### config.mk
export PLATFORM = asap7
export DESIGN_NAME = sap_ram_ctrl_flat
export DESIGN_NICKNAME = d
export VERILOG_FILES = /design/src/rtl/sap_ram_if.sv /design/src/rtl/sap_ram_ctrl.sv /design/src/flat_wrapper.sv
export SDC_FILE = /design/constraint.sdc
export NUM_CORES = 1
export LEC_CHECK = 0
export BUFFER_PORTS_ARGS = -buffer_cell BUFx3_ASAP7_75t_R
export CAP_MARGIN = 15
export CORE_ASPECT_RATIO = 1.75
export CORE_UTILIZATION = 35
export CORNER = TC
export DETAILED_ROUTE_END_ITERATION = 7
export SYNTH_ARGS = -nofsm -noshare
export SYNTH_HDL_FRONTEND = slang
export SYNTH_SLANG_ARGS = --single-unit
### constraint.sdc
# times in ps, capacitances in fF
create_clock -name clk -period 850 [get_ports clk]
set_input_delay 42.5 -clock clk [delete_from_list [all_inputs] [get_ports clk]]
set_output_delay 42.5 -clock clk [all_outputs]
set_load 1 [all_outputs]
### src/rtl/sap_ram_if.sv
// Bus bundle between the SAP CPU/host and the RAM controller.
// Carries CPU access, program-load stream and status signals.
interface sap_ram_if #(
  parameter int DATA_WIDTH = 8,
  parameter int ADDR_WIDTH = 4
);
  logic [ADDR_WIDTH-1:0] mar;
  logic [DATA_WIDTH-1:0] data_in;
  logic                  ce_n;
  logic                  lr_n;
  logic [DATA_WIDTH-1:0] data_out;
  logic                  data_oe;
  logic                  prog_en;
  logic                  prog_valid;
  logic [DATA_WIDTH-1:0] prog_data;
  logic                  prog_ready;
  logic [ADDR_WIDTH-1:0] prog_addr;
  logic                  busy;

  modport master (
    output mar, data_in, ce_n, lr_n,
    output prog_en, prog_valid, prog_data,
    input  data_out, data_oe,
    input  prog_ready, prog_addr, busy
  );

  modport slave (
    input  mar, data_in, ce_n, lr_n,
    input  prog_en, prog_valid, prog_data,
    output data_out, data_oe,
    output prog_ready, prog_addr, busy
  );
endinterface

### src/rtl/sap_ram_ctrl.sv
// Single-port SAP RAM with registered read, reset-time zero fill
// and a streaming program-load port.
module sap_ram_ctrl #(
  parameter int DATA_WIDTH     = 8,
  parameter int ADDR_WIDTH     = 4,
  parameter bit CLEAR_ON_RESET = 1'b1
) (
  input  logic     clk,
  input  logic     rst,
  sap_ram_if.slave bus
);

  localparam int DEPTH = 1 << ADDR_WIDTH;
  localparam logic [ADDR_WIDTH-1:0] LAST = '1;

  typedef enum logic [1:0] {
    CLEAR,
    RUN,
    PROG
  } state_t;

  localparam state_t RST_STATE =
    CLEAR_ON_RESET ? CLEAR : RUN;

  state_t state, state_nxt;

  logic [ADDR_WIDTH-1:0] clr_ptr;
  logic [ADDR_WIDTH-1:0] prog_ptr;
  logic [DATA_WIDTH-1:0] mem [DEPTH];

  logic                  we;
  logic [ADDR_WIDTH-1:0] waddr;
  logic [DATA_WIDTH-1:0] wdata;

  always_ff @(posedge clk or posedge rst) begin
    if (rst) state <= RST_STATE;
    else     state <= state_nxt;
  end

  // Exactly one write source per state feeds the single port.
  always_comb begin
    state_nxt = state;
    we        = 1'b0;
    waddr     = bus.mar;
    wdata     = bus.data_in;
    unique case (state)
      CLEAR: begin
        we    = 1'b1;
        waddr = clr_ptr;
        wdata = '0;
        if (clr_ptr == LAST) state_nxt = RUN;
      end
      RUN: begin
        we = ~bus.lr_n;
        if (bus.prog_en) state_nxt = PROG;
      end
      PROG: begin
        we    = bus.prog_valid;
        waddr = prog_ptr;
        wdata = bus.prog_data;
        if (!bus.prog_en) state_nxt = RUN;
      end
      default: state_nxt = RST_STATE;
    endcase
  end

  always_ff @(posedge clk) begin
    if (we) mem[waddr] <= wdata;
  end

  always_ff @(posedge clk or posedge rst) begin
    if (rst) begin
      clr_ptr  <= '0;
      prog_ptr <= '0;
    end else begin
      if (state == CLEAR)
        clr_ptr <= clr_ptr + 1'b1;
      if (state == RUN && bus.prog_en)
        prog_ptr <= '0;
      else if (state == PROG && bus.prog_valid)
        prog_ptr <= prog_ptr + 1'b1;
    end
  end

  // A read issued while entering PROG still loads data_out but is not driven.
  always_ff @(posedge clk or posedge rst) begin
    if (rst) begin
      bus.data_out <= '0;
      bus.data_oe  <= 1'b0;
    end else begin
      bus.data_oe <= 1'b0;
      if (state == RUN && bus.lr_n && !bus.ce_n) begin
        bus.data_out <= mem[bus.mar];
        bus.data_oe  <= ~bus.prog_en;
      end
    end
  end

  assign bus.busy       = (state != RUN);
  assign bus.prog_ready = (state == PROG);
  assign bus.prog_addr  = (state == PROG) ? prog_ptr : '0;

endmodule

### src/flat_wrapper.sv
// flat-port wrapper written by rule: the top's interface ports become plain ports
module sap_ram_ctrl_flat 
#(
  parameter int DATA_WIDTH     = 8,
  parameter int ADDR_WIDTH     = 4,
  parameter bit CLEAR_ON_RESET = 1'b1
)
  (clk, rst, bus_mar, bus_data_in, bus_ce_n, bus_lr_n, bus_prog_en, bus_prog_valid, bus_prog_data, bus_data_out, bus_data_oe, bus_prog_ready, bus_prog_addr, bus_busy);
  sap_ram_if #(.DATA_WIDTH(DATA_WIDTH), .ADDR_WIDTH(ADDR_WIDTH)) bus_i ();
  input  logic clk;
  input  logic rst;
  input wire logic [$bits(bus_i.mar)-1:0] bus_mar;
  input wire logic [$bits(bus_i.data_in)-1:0] bus_data_in;
  input wire logic [$bits(bus_i.ce_n)-1:0] bus_ce_n;
  input wire logic [$bits(bus_i.lr_n)-1:0] bus_lr_n;
  input wire logic [$bits(bus_i.prog_en)-1:0] bus_prog_en;
  input wire logic [$bits(bus_i.prog_valid)-1:0] bus_prog_valid;
  input wire logic [$bits(bus_i.prog_data)-1:0] bus_prog_data;
  output wire logic [$bits(bus_i.data_out)-1:0] bus_data_out;
  output wire logic [$bits(bus_i.data_oe)-1:0] bus_data_oe;
  output wire logic [$bits(bus_i.prog_ready)-1:0] bus_prog_ready;
  output wire logic [$bits(bus_i.prog_addr)-1:0] bus_prog_addr;
  output wire logic [$bits(bus_i.busy)-1:0] bus_busy;
  assign bus_i.mar = bus_mar;
  assign bus_i.data_in = bus_data_in;
  assign bus_i.ce_n = bus_ce_n;
  assign bus_i.lr_n = bus_lr_n;
  assign bus_i.prog_en = bus_prog_en;
  assign bus_i.prog_valid = bus_prog_valid;
  assign bus_i.prog_data = bus_prog_data;
  assign bus_data_out = bus_i.data_out;
  assign bus_data_oe = bus_i.data_oe;
  assign bus_prog_ready = bus_i.prog_ready;
  assign bus_prog_addr = bus_i.prog_addr;
  assign bus_busy = bus_i.busy;
  sap_ram_ctrl #(.DATA_WIDTH(DATA_WIDTH), .ADDR_WIDTH(ADDR_WIDTH), .CLEAR_ON_RESET(CLEAR_ON_RESET)) u_core (.clk(clk), .rst(rst), .bus(bus_i));
endmodule
==> results_dict.tcl, run 1 <==
set metrics [dict create \
    cts.sinks 147 \
    crit_slowest_cell "DFFASRHQNx1" \
    portBuffers 40 \
    cts.root.buffer_cell "BUFx8" \
    gp_congestion 0.565 \
    synth_area_leaders "DFFHQNx1 (34%), AOI21x1 (14%), DFFASRHQNx1 (6.5%)" \
    synth_ff_type "DFFHQNx1" \
    clockBufferDepth 2 \
    die_h_um 25.6 \
    n_fill_cell 1494 \
    yosys_warnings 1 \
    wl_um 2700 \
    drt_iter0_drc 132 \
    synth_commonest_cells "AOI21x1 (136), DFFHQNx1 (128), AND2x2 (77)" \
    core_um2 316 \
    worstSetupPathType "reg2reg" \
    cp_max_fo 31 \
    synth_most_common_cell "AOI21x1" \
    rsz0062_at_grt "no" \
    clk_latency_ps 82 \
    netlist_instances 794 \
    p_leak_nw 95.7 \
    grt_use_total 0.0849 \
    arrival_ps 541 \
    synth_comb_area_leader "compound AO/OA/AOI/OAI gates" \
    synth_area_per_cell_um2 0.140 \
    initial_core_util 0.353 \
    synth_top_area_frac 0.335 \
    yosysSeqAreaShare 0.400 \
    grt_max_degree 53 \
    finalHoldViolations 0 \
    grt_overflow_total 0 \
    drive_gt1_frac 0.327 \
    grt_pass1_wl_um 4050 \
    vias_per_cell 7.45 \
    cts.reportedPaths.clkPinSlew_ps 12 \
    synth_compound_area_frac 0.369 \
    status "complete, no violations" \
    cp_cell_sequence "INVx4, AOI211x1, OR4x1, NOR2x1, AOI21x1" \
    finalCritPeriodShare 0.567 \
    power_density_nw_per_um2 11100 \
    end_kind "flop" \
    tritoncts "built" \
    syn2layout_area_growth_pct 10.5 \
    cts-resized-gates 0 \
    relSlewSlack 0.322 \
    yosys.area.top_type "DFFHQNx1" \
    max_stage_delay_ps 112 \
    worstMarginPinSlew_ps 217 \
    antenna_cells 0 \
    drcViolationCount 0 \
    dr.pass1.iters 4 \
    fp-row-count 87 \
    finalSetupViolCount 0 \
    skew_ps 10.2 \
    startpoint_type "flop" \
    fmax_ghz 2.07 \
    required_ps 908 \
    synthSimpleGateAreaFrac 0.162 \
    multi_input_area_um2 59.8 \
    fin_hold_ws_ps 2.46 \
    ys_ff_latch 147 \
    seq_area_um2 44.5 \
    hpwl_um 1950 \
    synth_fa_ha_area_frac 0 \
    min_period_ps 482 \
    synth_area_um2 111 \
    post_synth_num_cell_types 39 \
    cts_setup_buffers 0 \
    dieArea_um2 396 \
    drv_slew 0 \
    synth_xor_area_frac 0.00576 \
    hold_path.class "in2reg" \
    drt-wirelength-per-cell_um 2.70 \
    grt_pass1_vias 6885 \
    vdd_drop_max_uv 2700 \
    drv_cap 0 \
    io_pins 41 \
    nets 841 \
    die_w_um 15.5 \
    via_count 7464 \
    numCtsBuffers 17 \
    tns_ps 0 \
    drtAntennaViolNets 0 \
    htree_num_levels 4 \
    async_reset_ff_frac 0.129 \
]
final timing paths:
check                                   from                     end  slack (ps)  depth (start not counted)
setup / recovery             u_core.state[0]        u_core.mem[0][1]         368                          5
hold / removal                   bus_prog_en         u_core.state[0]           2                          4
setup reg to reg             u_core.state[0]        u_core.mem[0][1]         368                          5
hold reg to reg            u_core.mem[11][7]       u_core.mem[11][7]          53                          1
max in group asynchronous                rst  u_core.bus.data_out[1]         796                          2
min in group asynchronous                rst      u_core.bus.data_oe           4                          2
state kept, by name, indices dropped and copies added (netlist names):
signal,count
u_core.bus.data_oe,1
u_core.bus.data_out,8
u_core.clr_ptr,4
u_core.mem,128
u_core.prog_ptr,4
u_core.state,2
per-stage QoR:
stage                util  power [W]  worst slack, ps  instances  cell area [µm²]
floorplan               -    0.00106              526        812              112
global placement    0.366    0.00111              389        968              116
detailed placement  0.366    0.00111              389        968              116
CTS                 0.390    0.00137              379       1002              123
global route        0.390    0.00141              351       1002              123
finish              0.390    0.00137              368       1002              123
per-layer routing:
layer / vias up / GRT usage / wire (µm)
M1: 2872 / - / -
M2: 4264 / 0.163 / 924
M4: 34 / 0.0190 / 158
M5: 0 / 0.0203 / 45
M7: - / 0 / 0
M3: 294 / 0.203 / 1580
M6: 0 / 0 / 0
area by class of cell:
| type | count | area share |
|---|---|---|
| clock buffers | 26 | 0.0550 |
| inverters | 30 | 0.0117 |
| tie cells | 19 | 0.00675 |
| multi-input cells | 552 | 0.486 |
| repair buffers | 48 | 0.0339 |
| flip-flops and latches | 147 | 0.362 |
| clock inverters | 6 | 0.00379 |
| well taps | 174 | 0.0412 |
repair_timing:
action / CTS / global route
hold buffers: 2 / 0
hold endpoints to repair: 3 / 0
endpoints found under the setup margin: 0 / 0
where the power goes:
group	leakage (nW)	internal, W	switching (W)
combinational	52.1	0.000265	0.000354
sequential	32.6	0.000413	0.0000757
clock	10.9	0.000168	0.0000911
critical path, delay by kind of cell, from the launching register on:
kind	cells	cell delay, ps
and+or+nand+nor	2	200
AOI/OAI and AO/OA	2	71
buffers and inverters	1	60
DFF	1	112
cell families (layout without fill, tap and decap cells):
kind of cell / Yosys count / after routing
buf+inv: 94 / 110
compound gates: 350 / 350
simple gates: 198 / 198
flops: 147 / 147
xor+xnor: 4 / 4
other cells: 1 / 19
placed cells by master, fill, tap and decap left out, drive strengths merged, types with 20 or more instances in the layout:
cell type	instances
AOI21	136
DFFHQN	128
AND2	78
BUF	74
OA21	69
AO21	64
AND3	51
INV	36
NAND2	20
(Power assumes the default switching activity.)
==> run 2: changes to the inputs <==
Clock period 850 ps to 420 ps, I/O delays scaled along.
==> run 2 against run 1 <==
  * The flow now finishes with violations (negative hold slack)
  * Count of clock-buffer cells in the layout shrank 3
  * Maximum frequency grew 32%
  * Non-clock buffer count grew 33
  * Power grew 110%
  * Clock power grew 100%
  * First-iteration DRC count shrank 5.3%
  * Global-route usage grew 0.17 points
  * Final area grew 2.3%
==> results_dict.tcl, run 2 (same netlist as run 1, synthesis figures left out) <==
set metrics [dict create \
    grt_max_degree 71 \
    rsz0062_at_grt "no" \
    arrival_ps 422 \
    n_fill_cell 1515 \
    die_h_um 25.6 \
    hold_path.class "in2reg" \
    crit_slowest_cell "DFFASRHQNx1" \
    top_register "u_core.mem" \
    cts.sinks 147 \
    tritoncts "built" \
    grt_overflow_total 0 \
    m4_usage 0.0216 \
    layout_common_cells "AOI21x1 (136), DFFHQNx1 (128), AND2x2 (77)" \
    cts.root.buffer_cell "BUFx8" \
    drt_iter0_drc 125 \
    m4_length_um 169 \
    via_count 7670 \
    dr.pass1.iters 4 \
    min_period_ps 364 \
    max_stage_delay_ps 79 \
    cts.reportedPaths.clkPinSlew_ps 13 \
    cp_max_fo 31 \
    skew_ps 9.35 \
    fp-row-count 87 \
    fin_area_um2 126 \
    dieArea_um2 396 \
    hold_path_depth 3 \
    drv_cap 0 \
    drtAntennaViolNets 0 \
    drive_gt1_frac 0.353 \
    p_leak_nw 100 \
    finalSetupViolCount 0 \
    grt_pass1_wl_um 4160 \
    hold_path_startpoint "bus_data_in[1]" \
    worstMarginPinSlew_ps 188 \
    cts-resized-gates 0 \
    drv_slew 0 \
    wl_um 2790 \
    hpwl_um 2000 \
    cts_setup_buffers 0 \
    clockBufferDepth 2 \
    die_w_um 15.5 \
    worstSetupPathType "reg2reg" \
    violations "negative hold slack" \
    post-route-util 0.399 \
    io_pins 41 \
    r2r-end "u_core.mem[12][0]" \
    tns_ps 0 \
    htree_num_levels 4 \
    holdPathEnd "u_core.mem[8][1]" \
    syn2layout_area_growth_pct 13.1 \
    end_kind "flop" \
    cp_common_cell "AO221x1" \
    r2r_cells 6 \
    grt_use_m2 0.162 \
    core_um2 316 \
    final_common_cell "AOI21x1" \
    grt_pass1_vias 7079 \
    fin_hold_ws_ps -0.629 \
    cts_hold_buf 17 \
    cp_cell_sequence "INVx4, AO221x1, AO221x1, BUFx3, NOR2x1, AOI21x1" \
    required_ps 478 \
    portBuffers 40 \
    vias_per_cell 7.41 \
    nets 874 \
    startpoint_type "flop" \
    use_m3 0.205 \
    r2r_start "u_core.state[0]" \
    gp_congestion 0.561 \
    fmax_ghz 2.75 \
    grt_busiest_layer "M3" \
    dpl-instance-area_um2 118 \
    antenna_cells 0 \
    status "finished, violations left" \
    wl_m3_um 1600 \
    clk_latency_ps 81 \
    numCtsBuffers 17 \
    finalCritPeriodShare 0.867 \
    reg_top3 "u_core.mem (128), u_core.bus.data_out (8)" \
    wl_m2_um 937 \
    vdd_drop_max_uv 4470 \
    grt_use_total 0.0865 \
    initial_core_util 0.353 \
    finalHoldViolations 1 \
    power_density_nw_per_um2 22300 \
    drt-wirelength-per-cell_um 2.69 \
    largest_reg_flops 128 \
    relSlewSlack 0.413 \
    reg2reg_slack_ps 56 \
    drcViolationCount 0 \
]
[run 2: worst max-delay path: cells and delay by family (launching register included)]
family	cells	cell delay, ps
flip-flops	1	79
AND/OR/NAND/NOR	1	52
AO/OA/AOI/OAI	3	122
buffers and inverters	2	81
[run 2: final cells by class]
class | count | area, µm² | area share
Clock inverter | 9 | 0.846 | 0.00672
Inverter | 30 | 1.44 | 0.0115
Tie cell | 19 | 0.831 | 0.00660
Clock buffer | 23 | 6.21 | 0.0493
Tap cell | 174 | 5.07 | 0.0403
Timing Repair Buffer | 81 | 7.19 | 0.0571
Sequential cell | 147 | 44.5 | 0.354
Multi-Input combinational cell | 552 | 59.8 | 0.475
[run 2: power breakdown]
part	internal [W]	switching, W	leakage (nW)
registers	0.000836	0.000143	32.6
clock network	0.000320	0.000197	10.7
logic	0.000572	0.000737	56.8
[run 2: per-layer routing]
layer / vias up / part of all wire
M2: 4375 / 0.34
M5: 0 / 0.028
M6: 0 / 0
M4: 43 / 0.061
M7: - / 0
M3: 314 / 0.57
M1: 2938 / -
[run 2: through the flow]
stage | instances | power [W] | setup slack, ps | hold slack (ps)
after floorplan | 812 | 0.00214 | 95.6 | 16.1
after global placement | 986 | 0.00228 | 67.4 | 34.0
after detailed placement | 986 | 0.00229 | 64.0 | 34.2
after CTS | 1035 | 0.00281 | 61.4 | 0.653
after global routing | 1035 | 0.00289 | 45.8 | 0.541
final | 1035 | 0.00281 | 56.0 | -0.629
[run 2: worst max path at each step]
stage / from / slack (ps) / end / cells past startpoint
after floorplan: u_core.state[0] / 96 / u_core.mem[11][0] / 7
after global routing: u_core.state[0] / 46 / u_core.mem[7][1] / 5
after CTS: u_core.state[0] / 61 / u_core.mem[5][6] / 5
after detailed placement: u_core.state[0] / 64 / u_core.mem[5][6] / 5
after global placement: u_core.state[0] / 67 / u_core.mem[5][3] / 5
final: u_core.state[0] / 56 / u_core.mem[12][0] / 6
==> run 3: changes to the inputs <==
Clock period 420 ps to 448 ps, I/O delays scaled along.
==> run 3 against run 2 <==
  * The run now ends clean
  * Count of clock-buffer cells in the layout increased by 6
  * Die area unchanged
  * Flip-flop and latch count unchanged
  * Core utilization decreased by 0.065 points
  * Non-clock buffer count decreased by 11
  * Global-route usage decreased by 0.070 points
  * Cell count decreased by 1.1%
  * Worst hold slack improved by 6.3 ps
  * Clock skew about the same
  * Final area decreased by 0.16%
  * Largest power group unchanged
==> results_dict.tcl, run 3 (same netlist as run 1, synthesis figures left out) <==
set metrics [dict create \
    status "complete, no violations" \
    die_w_um 15.5 \
    worstMarginPinSlew_ps 186 \
    tns_ps 0 \
    fp-row-count 87 \
    finalHoldViolations 0 \
    power_frac_comb 0.453 \
    worstSetupPathType "reg2reg" \
    startpoint_type "flop" \
    cp_cell_sequence "INVx4, AOI211x1, OR4x1, BUFx3, OA21x2, AOI21x1" \
    via_count 7632 \
    switching_share 0.373 \
    cp_max_fo 19 \
    core_um2 316 \
    cts.sinks 147 \
    grt_pass1_wl_um 4120 \
    arrival_ps 456 \
    wl_um 2750 \
    r2r_start "u_core.state[1]" \
    clk_latency_ps 81 \
    drv_slew 0 \
    clockBufferDepth 2 \
    grt_overflow_total 0 \
    drv_cap 0 \
    cp-startpoint "u_core.state[1]" \
    grt_max_degree 45 \
    rsz0062_at_grt "no" \
    relSlewSlack 0.418 \
    drt_iter0_drc 153 \
    vdd_drop_max_uv 4090 \
    min_period_ps 396 \
    gp_congestion 0.558 \
    syn2layout_area_growth_pct 12.9 \
    dieArea_um2 396 \
    drcViolationCount 0 \
    fin_area_um2 126 \
    grt_pass1_vias 7024 \
    fmax_ghz 2.53 \
    reg2reg_slack_ps 52 \
    io_pins 41 \
    intPower_w 0.00168 \
    critPathTopFamily "simple AND/OR/NAND/NOR gates" \
    finalSetupViolCount 0 \
    initial_core_util 0.353 \
    dpl-instance-area_um2 117 \
    vias_per_cell 7.45 \
    crit_slowest_cell "OR4x1" \
    required_ps 508 \
    hold_path_startpoint "bus_prog_data[3]" \
    cts-resized-gates 0 \
    skew_ps 9.35 \
    top_register "u_core.mem" \
    drtAntennaViolNets 0 \
    htree_num_levels 4 \
    power_density_nw_per_um2 21300 \
    nets 863 \
    finalCritPeriodShare 0.884 \
    grt_use_total 0.0858 \
    drive_gt1_frac 0.344 \
    critPathBufInv 2 \
    numCtsBuffers 17 \
    dr.pass1.iters 4 \
    drt-wirelength-per-cell_um 2.68 \
    p_seq_frac 0.344 \
    cts.reportedPaths.clkPinSlew_ps 13 \
    clkPwrFrac 0.202 \
    p_sw_w 0.000997 \
    cts.root.buffer_cell "BUFx8" \
    hpwl_um 2000 \
    max_stage_delay_ps 101 \
    p_leak_nw 99.9 \
    layout_common_cells "AOI21x1 (136), DFFHQNx1 (128), AND2x2 (77)" \
    hold_path.class "in2reg" \
    final_common_cell "AOI21x1" \
    tritoncts "built" \
    die_h_um 25.6 \
    largest_reg_flops 128 \
    portBuffers 40 \
    antenna_cells 0 \
    end_kind "flop" \
    reg_top3 "u_core.mem (128), u_core.bus.data_out (8)" \
]
run 3: cell count changes in the layout (fill, tap and decap cells not counted), sizes merged:
cell  previous run  this run
INV             39        33
BUF            104        99
run 3: timing repair:
action,CTS,global route
hold endpoints to repair,26,0
hold buffers,10,0
setup buffers,0,0
run 3: path summary, 6_finish.rpt:
path,to,depth (start not counted)
worst min-delay path,u_core.mem[9][3],4
worst max-delay path,u_core.mem[12][5],6
worst min register to register,u_core.mem[7][0],1
min in group asynchronous,u_core.bus.data_oe,4
worst max register to register,u_core.mem[12][5],6
max in group asynchronous,u_core.bus.data_out[1],4
run 3: layout make-up:
class	instances	area [µm²]
Clock inverter	3	0.219
Multi-Input combinational cell	552	59.8
Tie cell	19	0.831
Sequential cell	147	44.5
Clock buffer	29	7.79
Inverter	30	1.44
Fill cell	1507	190
Timing Repair Buffer	70	6.04
Tap cell	174	5.07
run 3: per-stage QoR:
| stage | instances | util | power [W] | hold slack [ps] | setup WS, ps |
|---|---|---|---|---|---|
| 2_1_floorplan | 812 | - | 0.00201 | 17.5 | 124 |
| 3_3_place_gp | 982 | 0.370 | 0.00213 | 36.0 | 68.8 |
| 3_5_place_dp | 982 | 0.370 | 0.00214 | 35.5 | 65.3 |
| 4_1_cts | 1024 | 0.398 | 0.00268 | 2.51 | 59.1 |
| 5_1_grt | 1024 | 0.398 | 0.00276 | 4.66 | 38.0 |
| 6_report | 1024 | 0.398 | 0.00267 | 5.65 | 52.2 |
run 3: power by group through the flow:
stage,sequential (W),combinational [W],clock [W]
CTS,0.000922,0.00121,0.000545
global placement,0.000932,0.00120,0
global route,0.000935,0.00127,0.000557
floorplan,0.000905,0.00110,0
finish,0.000921,0.00121,0.000541
detailed placement,0.000933,0.00121,0
run 3: tightest hold or removal path, cell delays in order:
cell and delay [ps]:
BUFx3 14, AOI22x1 22, AND3x1 30, AOI21x1 9
run 3: per-layer routing:
layer / wire [µm] / vias up / track usage
M1: - / 2916 / -
M2: 925 / 4310 / 0.161
M3: 1580 / 364 / 0.206
M4: 158 / 42 / 0.0191
M5: 89 / 0 / 0.0248
M6: 0 / 0 / 0
M7: 0 / - / 0
